===== src/rtl/vga_scanout_if.sv =====
// Synchronous frame-buffer read port between the scanout engine and the video buffer.
// The scanout side drives the address; the buffer returns data one clock later.
interface vga_scanout_if;
  logic [18:0] read_addr;
  logic [11:0] read_data;

  modport master (
    output read_addr,
    input  read_data
  );

  modport slave (
    input  read_addr,
    output read_data
  );
endinterface


===== src/rtl/vga_scanout.sv =====
// VGA raster generator and frame-buffer scanout: pixel-enable divider, h/v counters,
// registered read address and a pixel-rate output stage with colour and syncs aligned.
module vga_scanout #(
  parameter int unsigned CLK_DIV   = 4,
  parameter int unsigned H_DISPLAY = 640,
  parameter int unsigned H_FRONT   = 16,
  parameter int unsigned H_SYNC    = 96,
  parameter int unsigned H_BACK    = 48,
  parameter int unsigned V_DISPLAY = 480,
  parameter int unsigned V_FRONT   = 10,
  parameter int unsigned V_SYNC    = 2,
  parameter int unsigned V_BACK    = 33
) (
  input  logic                 clk,
  input  logic                 reset,
  vga_scanout_if.master        fb,
  output logic                 hsync,
  output logic                 vsync,
  output logic [11:0]          rgb,
  output logic                 video_on,
  output logic                 frame_start,
  output logic                 p_tick
);

  localparam int unsigned H_TOTAL  = H_DISPLAY + H_FRONT + H_SYNC + H_BACK;
  localparam int unsigned V_TOTAL  = V_DISPLAY + V_FRONT + V_SYNC + V_BACK;
  localparam int unsigned DW       = (CLK_DIV > 1) ? $clog2(CLK_DIV) : 1;
  localparam int unsigned HW       = $clog2(H_TOTAL);
  localparam int unsigned VW       = $clog2(V_TOTAL);
  localparam int unsigned HS_START = H_DISPLAY + H_FRONT;
  localparam int unsigned HS_END   = HS_START + H_SYNC;
  localparam int unsigned VS_START = V_DISPLAY + V_FRONT;
  localparam int unsigned VS_END   = VS_START + V_SYNC;

  logic [DW-1:0] d_q, d_d;
  logic [HW-1:0] h_q, h_d;
  logic [VW-1:0] v_q, v_d;
  logic [18:0]   addr_q, addr_d;
  logic [11:0]   rgb_q, rgb_d;
  logic          hsync_q, hsync_d;
  logic          vsync_q, vsync_d;
  logic          video_on_q, video_on_d;
  logic          frame_start_q, frame_start_d;

  logic [31:0]   h_ext, v_ext;
  logic          vis, in_hsync, in_vsync, at_origin;
  logic [18:0]   pix_addr;

  assign p_tick = (d_q == DW'(CLK_DIV - 1));

  // Compare in 32 bits so sync windows ending exactly at the total cannot alias.
  assign h_ext     = 32'(h_q);
  assign v_ext     = 32'(v_q);
  assign vis       = (h_ext < H_DISPLAY) && (v_ext < V_DISPLAY);
  assign in_hsync  = (h_ext >= HS_START) && (h_ext < HS_END);
  assign in_vsync  = (v_ext >= VS_START) && (v_ext < VS_END);
  assign at_origin = (h_q == '0) && (v_q == '0);

  // Constant multiply; for a 640-wide raster this reduces to (v<<9)+(v<<7).
  assign pix_addr = 19'(v_q) * 19'(H_DISPLAY) + 19'(h_q);

  always_comb begin
    d_d = p_tick ? '0 : d_q + 1'b1;
    h_d = h_q;
    v_d = v_q;
    if (p_tick) begin
      if (h_q == HW'(H_TOTAL - 1)) begin
        h_d = '0;
        v_d = (v_q == VW'(V_TOTAL - 1)) ? '0 : v_q + 1'b1;
      end else begin
        h_d = h_q + 1'b1;
      end
    end
  end

  always_comb begin
    addr_d = vis ? pix_addr : '0;
  end

  // Output stage samples the counters one pixel period after they moved, by which time
  // the read issued for that pixel has returned.
  always_comb begin
    rgb_d         = rgb_q;
    hsync_d       = hsync_q;
    vsync_d       = vsync_q;
    video_on_d    = video_on_q;
    frame_start_d = 1'b0;
    if (p_tick) begin
      rgb_d         = vis ? fb.read_data : 12'h000;
      hsync_d       = !in_hsync;
      vsync_d       = !in_vsync;
      video_on_d    = vis;
      frame_start_d = at_origin;
    end
  end

  always_ff @(posedge clk or posedge reset) begin
    if (reset) begin
      d_q           <= '0;
      h_q           <= '0;
      v_q           <= '0;
      addr_q        <= '0;
      rgb_q         <= '0;
      hsync_q       <= 1'b1;
      vsync_q       <= 1'b1;
      video_on_q    <= 1'b0;
      frame_start_q <= 1'b0;
    end else begin
      d_q           <= d_d;
      h_q           <= h_d;
      v_q           <= v_d;
      addr_q        <= addr_d;
      rgb_q         <= rgb_d;
      hsync_q       <= hsync_d;
      vsync_q       <= vsync_d;
      video_on_q    <= video_on_d;
      frame_start_q <= frame_start_d;
    end
  end

  assign fb.read_addr = addr_q;
  assign rgb          = rgb_q;
  assign hsync        = hsync_q;
  assign vsync        = vsync_q;
  assign video_on     = video_on_q;
  assign frame_start  = frame_start_q;

endmodule

===== src/flat_wrapper.sv =====
// flat-port wrapper written by rule: the top's interface ports become plain ports
module vga_scanout_flat 
#(
  parameter int unsigned CLK_DIV   = 4,
  parameter int unsigned H_DISPLAY = 640,
  parameter int unsigned H_FRONT   = 16,
  parameter int unsigned H_SYNC    = 96,
  parameter int unsigned H_BACK    = 48,
  parameter int unsigned V_DISPLAY = 480,
  parameter int unsigned V_FRONT   = 10,
  parameter int unsigned V_SYNC    = 2,
  parameter int unsigned V_BACK    = 33
)
  (clk, reset, hsync, vsync, rgb, video_on, frame_start, p_tick, fb_read_addr, fb_read_data);
  vga_scanout_if fb_i ();
  input  logic clk;
  input  logic reset;
  output logic hsync;
  output logic vsync;
  output logic [11:0] rgb;
  output logic video_on;
  output logic frame_start;
  output logic p_tick;
  output wire logic [$bits(fb_i.read_addr)-1:0] fb_read_addr;
  input wire logic [$bits(fb_i.read_data)-1:0] fb_read_data;
  assign fb_read_addr = fb_i.read_addr;
  assign fb_i.read_data = fb_read_data;
  vga_scanout #(.CLK_DIV(CLK_DIV), .H_DISPLAY(H_DISPLAY), .H_FRONT(H_FRONT), .H_SYNC(H_SYNC), .H_BACK(H_BACK), .V_DISPLAY(V_DISPLAY), .V_FRONT(V_FRONT), .V_SYNC(V_SYNC), .V_BACK(V_BACK)) u_core (.clk(clk), .reset(reset), .fb(fb_i), .hsync(hsync), .vsync(vsync), .rgb(rgb), .video_on(video_on), .frame_start(frame_start), .p_tick(p_tick));
endmodule

===== config.mk =====
export PLATFORM = asap7
export DESIGN_NAME = vga_scanout_flat
export DESIGN_NICKNAME = d
export VERILOG_FILES = /design/src/rtl/vga_scanout_if.sv /design/src/rtl/vga_scanout.sv /design/src/flat_wrapper.sv
export SDC_FILE = /design/constraint.sdc
export NUM_CORES = 1
export LEC_CHECK = 0
export BUFFER_PORTS_ARGS = -buffer_cell BUFx4_ASAP7_75t_R
export CAP_MARGIN = 0
export CORE_AREA = 0.5 0.5 13.2 9.6
export CORNER = BC
export CTS_CLUSTER_DIAMETER = 30
export CTS_CLUSTER_SIZE = 12
export DETAILED_ROUTE_END_ITERATION = 8
export DIE_AREA = 0 0 13.7 10.1
export GPL_ROUTABILITY_DRIVEN = 1
export PLACE_DENSITY = 0.69
export SETUP_SLACK_MARGIN = 2.0
export SLEW_MARGIN = 20
export SYNTH_ARGS = -nofsm -noshare
export SYNTH_HDL_FRONTEND = slang
export SYNTH_SLANG_ARGS = --single-unit

===== constraint.sdc =====
# times in ps, capacitances in fF
create_clock -name clk -period 350 [get_ports clk]
set_input_delay 17.5 -clock clk [delete_from_list [all_inputs] [get_ports clk]]
set_output_delay 17.5 -clock clk [all_outputs]
set_load 0.5 [all_outputs]

==> impl_metrics.env, run 1 <==
export IMPL_routed_wl_um=914
export IMPL_async_flop_share_pct=100
export IMPL_postRouteAntennaNets=0
export IMPL_p_total_w=0.000382
export IMPL_fin_skew_ps=3.05
export IMPL_area_growth_pct=22.6
export IMPL_grtUsageTotal_pct=8.71
export IMPL_drv_slew=0
export IMPL_via_per_inst=6.47
export IMPL_die_height_um=10.1
export IMPL_setup_viol=0
export IMPL_antenna_cells=0
export IMPL_die_area_um2=138
export IMPL_max_cap_violations=0
export IMPL_hold_violations=0
export IMPL_rr_endpoint="u_core.fb.read_addr[17]"
export IMPL_synth_largest_area_cell="DFFASRHQNx1"
export IMPL_dr_pass1_iters=4
export IMPL_relSlewSlack_pct=58.5
export IMPL_ios=50
export IMPL_hp_class="input port to asynchronous set/reset pin"
export IMPL_grt_max_degree=29
export IMPL_ys_seq_area_share_pct=42.5
export IMPL_ir_drop_v=0.00219
export IMPL_yosysMostFrequentCell="INVx1"
export IMPL_dieWidth_um=13.7
export IMPL_yosys_warnings=1
export IMPL_synth_seq_cells=57
export IMPL_cp_startpoint="u_core.v_q[4]"
export IMPL_htree_levels=3
export IMPL_synth_area_leaders="DFFASRHQNx1 43%, XNOR2x2 7.6%, INVx1 5.3%, AND3x1 4.3%, AO21x1 3.8%"
export IMPL_drt_iter0_drc=99
export IMPL_crit_type="flip-flop to flip-flop"
export IMPL_crit_arrival_ps=347
export IMPL_clkLatencyLatePin_ps=45
export IMPL_grt_pass1_wl_um=1540
export IMPL_cts_root_buf="BUFx4"
export IMPL_fmax_ghz=3.16
export IMPL_gr_total_overflow=0
export IMPL_synthCells=359
export IMPL_yosysUniqueCellTypes=42
export IMPL_rsz0062_at_grt="no"
export IMPL_tritoncts="built"
export IMPL_status="complete, no violations"
export IMPL_p_leak_nw=35.4
export IMPL_wl_m4_um=89
export IMPL_initial_core_util_pct=45.1
export IMPL_clk_path_buf_depth=2
export IMPL_synthesis_area_um2=50.8
export IMPL_crit_fanout=8
export IMPL_wl_m2_um=377
export IMPL_hpwl_um=696
export IMPL_final_nets=499
export IMPL_m3_length_um=422
export IMPL_r2r_setup_slack_ps=34
export IMPL_endpoint_kind="flip-flop"
export IMPL_ff2ff_path_depth=9
export IMPL_wire_per_inst_um=1.66
export IMPL_synth_commonest_cells="62 x INVx1, 57 x DFFASRHQNx1, 25 x AND3x1"
export IMPL_routed_via_count=3558
export IMPL_final_util_pct=55.3
export IMPL_core_um2=113
export IMPL_finalSetupTns_ps=0
export IMPL_fin_crit_ps=316
export IMPL_cts_made_buffers=9
export IMPL_tightest_slew_ps=133
export IMPL_power_density_nw_per_um2=6130
export IMPL_std_cell_rows=33
export IMPL_grt_pass1_vias=3292
export IMPL_fin_crit_sh_pct=90.3
export IMPL_clkSlewWorstSetupHoldPaths_ps=15
export IMPL_synth_flop_cell="DFFASRHQNx1"
export IMPL_synth_top_area_share_pct=42.5
export IMPL_cts_sinks=57
export IMPL_crit_path_start_kind="flip-flop"
export IMPL_port_buffers=49
export IMPL_r2r_start="u_core.v_q[4]"
export IMPL_gp_congestion=0.589
export IMPL_drc=0
export IMPL_drive_gt1_share_pct=35.5
export IMPL_syn_avg_cell_area_um2=0.142
export IMPL_crit_required_ps=381
worst max-delay path: stages (launching register included):
cell	delay [ps]
DFFASRHQNx1	64
OR2x6	27
FAx1	34
BUFx3	23
AND3x1	24
AO22x1	28
XNOR2x2	31
OR5x1	37
NAND3x1	12
AND3x2	21
flip-flops by register name, indices dropped and copies added, names as in the netlist:
name,cells
u_core.vsync,1
u_core.rgb,12
u_core.video_on,1
u_core.v_q,10
u_core.hsync,1
u_core.d_q,2
u_core.frame_start,1
u_core.fb.read_addr,19
u_core.h_q,10
stage by stage:
| step | hold slack [ps] | cells | cell area (um2) | worst slack, ps |
|---|---|---|---|---|
| after floorplan | 28.1 | 415 | 53.4 | 1.21 |
| after global placement | 39.3 | 522 | 59.7 | 42.0 |
| after detailed placement | 39.7 | 522 | 59.7 | 36.7 |
| after CTS | 4.98 | 550 | 62.3 | 33.5 |
| after global routing | 4.44 | 550 | 62.3 | 23.4 |
| final | 5.35 | 550 | 62.3 | 33.8 |
worst max path at each step:
stage                         endpoint  slack, ps  depth (start not counted)
6_report       u_core.fb.read_addr[17]         34                          9
3_3_place_gp   u_core.fb.read_addr[17]         42                          9
5_1_grt        u_core.fb.read_addr[17]         23                          9
2_1_floorplan  u_core.fb.read_addr[17]          1                         10
3_5_place_dp   u_core.fb.read_addr[17]         37                          9
4_1_cts        u_core.fb.read_addr[17]         33                          9
layout by cell type (no fill, tap or decap), types with 4 or more instances in the layout:
cell / netlist / final
INVx1: 62 / 62
AO21x1: 22 / 22
OR2x2: 4 / 4
BUFx3: 1 / 12
FAx1: 5 / 5
TIEHIx1: 1 / 57
OA21x2: 7 / 7
OR3x1: 11 / 11
AND4x1: 11 / 11
BUFx2: 17 / 14
OAI21x1: 5 / 5
NAND2x1: 7 / 7
OR4x1: 9 / 9
AOI21x1: 4 / 4
DFFASRHQNx1: 57 / 57
XOR2x2: 11 / 11
OA211x2: 5 / 5
NOR2x1: 18 / 18
AO22x1: 5 / 5
BUFx4: 0 / 58
XNOR2x2: 24 / 24
AND2x2: 19 / 19
AND3x1: 25 / 25
logic make-up (layout without fill, tap and decap cells):
kind of cell               count (synthesis)  count (layout)  synth area share, %
adders and majority gates                  7               7                 2.53
other                                      1              57               0.0861
and+or+nand+nor                          117             117                 22.0
buffers and inverters                     83             152                 8.64
DFF                                       57              57                 42.5
AOI/OAI and AO/OA                         57              57                 12.5
xor gates and xnor gates                  37              37                 11.7
routing by layer:
metal | part of all wire [%] | global-route usage, %
M2 | 41 | 21.2
M3 | 46 | 16.4
M4 | 9.7 | 2.94
M5 | 2.7 | 2.34
M6 | 0 | 0
M7 | 0 | 0
what timing repair did:
action,4_1_cts,5_1_grt
resized for setup,0,0
endpoints found under the hold margin,21,0
setup buffers,0,0
hold buffers,13,0
area by class of cell:
class | count | area, um2
repair buffers | 74 | 7.00
well taps | 66 | 1.92
tie cells | 57 | 2.49
flip-flops and latches | 57 | 21.6
multi-input cells | 218 | 24.8
fillers | 590 | 50.3
inverters | 63 | 2.77
clock inverters | 2 | 0.146
clock buffers | 13 | 1.52
report_power, final:
part           switching (W)  leakage [nW]  internal (W)
Clock              0.0000877          1.28      0.000106
Combinational      0.0000153          28.0     0.0000136
Sequential       0.000000751          6.16      0.000159
Power figures use the tool's default switching activity.
==> run 2, diff against run 1 <==
--- a/config.mk
+++ b/config.mk
@@ -7,14 +7,14 @@
 export LEC_CHECK = 0
 export BUFFER_PORTS_ARGS = -buffer_cell BUFx4_ASAP7_75t_R
 export CAP_MARGIN = 0
-export CORE_AREA = 0.5 0.5 13.2 9.6
+export CORE_AREA = 0.5 0.5 12.4 9
 export CORNER = BC
 export CTS_CLUSTER_DIAMETER = 30
 export CTS_CLUSTER_SIZE = 12
 export DETAILED_ROUTE_END_ITERATION = 8
-export DIE_AREA = 0 0 13.7 10.1
+export DIE_AREA = 0 0 12.9 9.5
 export GPL_ROUTABILITY_DRIVEN = 1
-export PLACE_DENSITY = 0.69
+export PLACE_DENSITY = 0.77
 export SETUP_SLACK_MARGIN = 2.0
 export SLEW_MARGIN = 20
 export SYNTH_ARGS = -nofsm -noshare
==> impl_metrics.env, run 2 (same netlist as run 1, synthesis figures left out) <==
export IMPL_status="complete, no violations"
export IMPL_max_cap_violations=0
export IMPL_clk_path_buf_depth=2
export IMPL_grt_max_degree=30
export IMPL_most_common_layout_cells="62 x INVx1, 58 x BUFx4, 57 x DFFASRHQNx1, 57 x TIEHIx1, 25 x AND3x1"
export IMPL_dpl_cell_count=518
export IMPL_layout_commonest_cell="INVx1"
export IMPL_max_stage_delay_ps=64
export IMPL_rsz0062_at_grt="no"
export IMPL_die_area_um2=123
export IMPL_fin_crit_sh_pct=89.7
export IMPL_initial_core_util_pct=51.3
export IMPL_grt_pass1_wl_um=1490
export IMPL_r2r_setup_slack_ps=36
export IMPL_gr_total_overflow=0
export IMPL_largest_reg_flops=19
export IMPL_crit_cells=9
export IMPL_crit_chain="NOR2x1, INVx1, FAx1, OA211x2, OA31x2, AO221x1, OR5x1, AO21x1, AOI21x1"
export IMPL_cp_startpoint="u_core.v_q[4]"
export IMPL_ios=50
export IMPL_relSlewSlack_pct=38.9
export IMPL_m3_length_um=420
export IMPL_final_nets=498
export IMPL_antenna_cells=0
export IMPL_finalSetupTns_ps=0
export IMPL_postCtsSetupRepairBufs=0
export IMPL_routed_wl_um=891
export IMPL_ir_drop_v=0.00308
export IMPL_gp_congestion=0.568
export IMPL_cts_root_buf="BUFx4"
export IMPL_tightest_slew_ps=196
export IMPL_drv_slew=0
export IMPL_cts_sinks=57
export IMPL_clkSlewWorstSetupHoldPaths_ps=17
export IMPL_p_leak_nw=35.7
export IMPL_dr_pass1_iters=4
export IMPL_std_cell_rows=31
export IMPL_fin_skew_ps=2.76
export IMPL_routed_via_count=3558
export IMPL_fin_cells=546
export IMPL_hp_class="input port to flip-flop"
export IMPL_hold_violations=0
export IMPL_crit_path_end="u_core.fb.read_addr[18]"
export IMPL_tritoncts="built"
export IMPL_worst_path_max_delay_cell="DFFASRHQNx1"
export IMPL_core_um2=99.0
export IMPL_ff2ff_path_depth=9
export IMPL_crit_fanout=8
export IMPL_critical_path_top_delay_family="compound AO/OA/AOI/OAI gates"
export IMPL_grt_pass1_vias=3296
export IMPL_clkLatencyLatePin_ps=46
export IMPL_rr_endpoint="u_core.fb.read_addr[18]"
export IMPL_wire_per_inst_um=1.63
export IMPL_die_height_um=9.50
export IMPL_crit_type="flip-flop to flip-flop"
export IMPL_crit_arrival_ps=346
export IMPL_drive_gt1_share_pct=35.5
export IMPL_wl_m4_um=92
export IMPL_critPathBufInv=1
export IMPL_wl_m2_um=351
export IMPL_hpwl_um=676
export IMPL_drc=0
export IMPL_crit_path_start_kind="flip-flop"
export IMPL_postRouteAntennaNets=0
export IMPL_power_density_nw_per_um2=6630
export IMPL_cts_made_buffers=9
export IMPL_setup_viol=0
export IMPL_port_buffers=49
export IMPL_r2r_start="u_core.v_q[4]"
export IMPL_area_growth_pct=22.8
export IMPL_fmax_ghz=3.18
export IMPL_drt_iter0_drc=81
export IMPL_htree_levels=3
export IMPL_dieWidth_um=12.9
export IMPL_via_per_inst=6.52
export IMPL_fin_crit_ps=314
export IMPL_grtUsageTotal_pct=9.63
export IMPL_crit_required_ps=382
export IMPL_endpoint_kind="flip-flop"
## run 2: cell types whose count changed in the layout (fill, tap and decap cells not counted), sizes merged
cell / delta
BUF: -2
INV: +2
## run 2: layout make-up
type,instances,area [um2]
fillers,505,36.6
multi-input cells,218,24.8
flip-flops and latches,57,21.6
repair buffers,73,6.93
inverters,63,2.77
tie cells,57,2.49
well taps,62,1.81
clock buffers,12,1.62
clock inverters,4,0.365
## run 2: where the power goes
group	internal, W	switching [W]
Combinational	0.0000134	0.0000155
Clock	0.000126	0.0000999
Sequential	0.000158	0.000000791
## run 2: per-stage QoR
step | power (W) | hold WS [ps] | cell area [um2] | util [%] | setup slack, ps
finish | 0.000414 | 6.87 | 62.4 | 63.1 | 36.0
global route | 0.000426 | 4.99 | 62.4 | 63.1 | 22.9
CTS | 0.000416 | 7.06 | 62.4 | 63.1 | 35.1
detailed placement | 0.000189 | 39.7 | 59.6 | 60.2 | 38.4
global placement | 0.000189 | 39.4 | 59.6 | 60.2 | 41.9
floorplan | 0.000177 | 28.1 | 53.4 | - | 1.21
## run 2: worst register-to-register path, delay by kind of cell (launching register included)
kind / cells / stage delay, ps
flip-flops: 1 / 64
AO/OA/AOI/OAI: 5 / 115
adder cells (fa/ha/maj): 1 / 49
AND/OR/NAND/NOR: 2 / 56
buffers and inverters: 1 / 17
## run 2: worst min-delay path by stage
stage	start	end	cells after the start	slack, ps
after detailed placement	u_core.vsync	u_core.vsync	1	40
after floorplan	fb_read_data[0]	u_core.rgb[0]	2	28
after global routing	fb_read_data[6]	u_core.rgb[6]	4	5
after CTS	fb_read_data[6]	u_core.rgb[6]	4	7
after global placement	u_core.vsync	u_core.vsync	1	39
final	fb_read_data[6]	u_core.rgb[6]	4	7
## run 2: what timing repair did
item,4_1_cts,5_1_grt
hold buffers,12,0
hold endpoints to repair,12,0
gates resized for setup,0,0
## run 2: routing by layer
layer	global-route usage (%)	vias to the layer above	share of wire [%]
M7	0	-	0
M2	23.7	1958	39
M1	-	1348	-
M3	18.0	221	47
M4	3.19	31	10
M5	2.55	0	2.9
M6	0	0	0
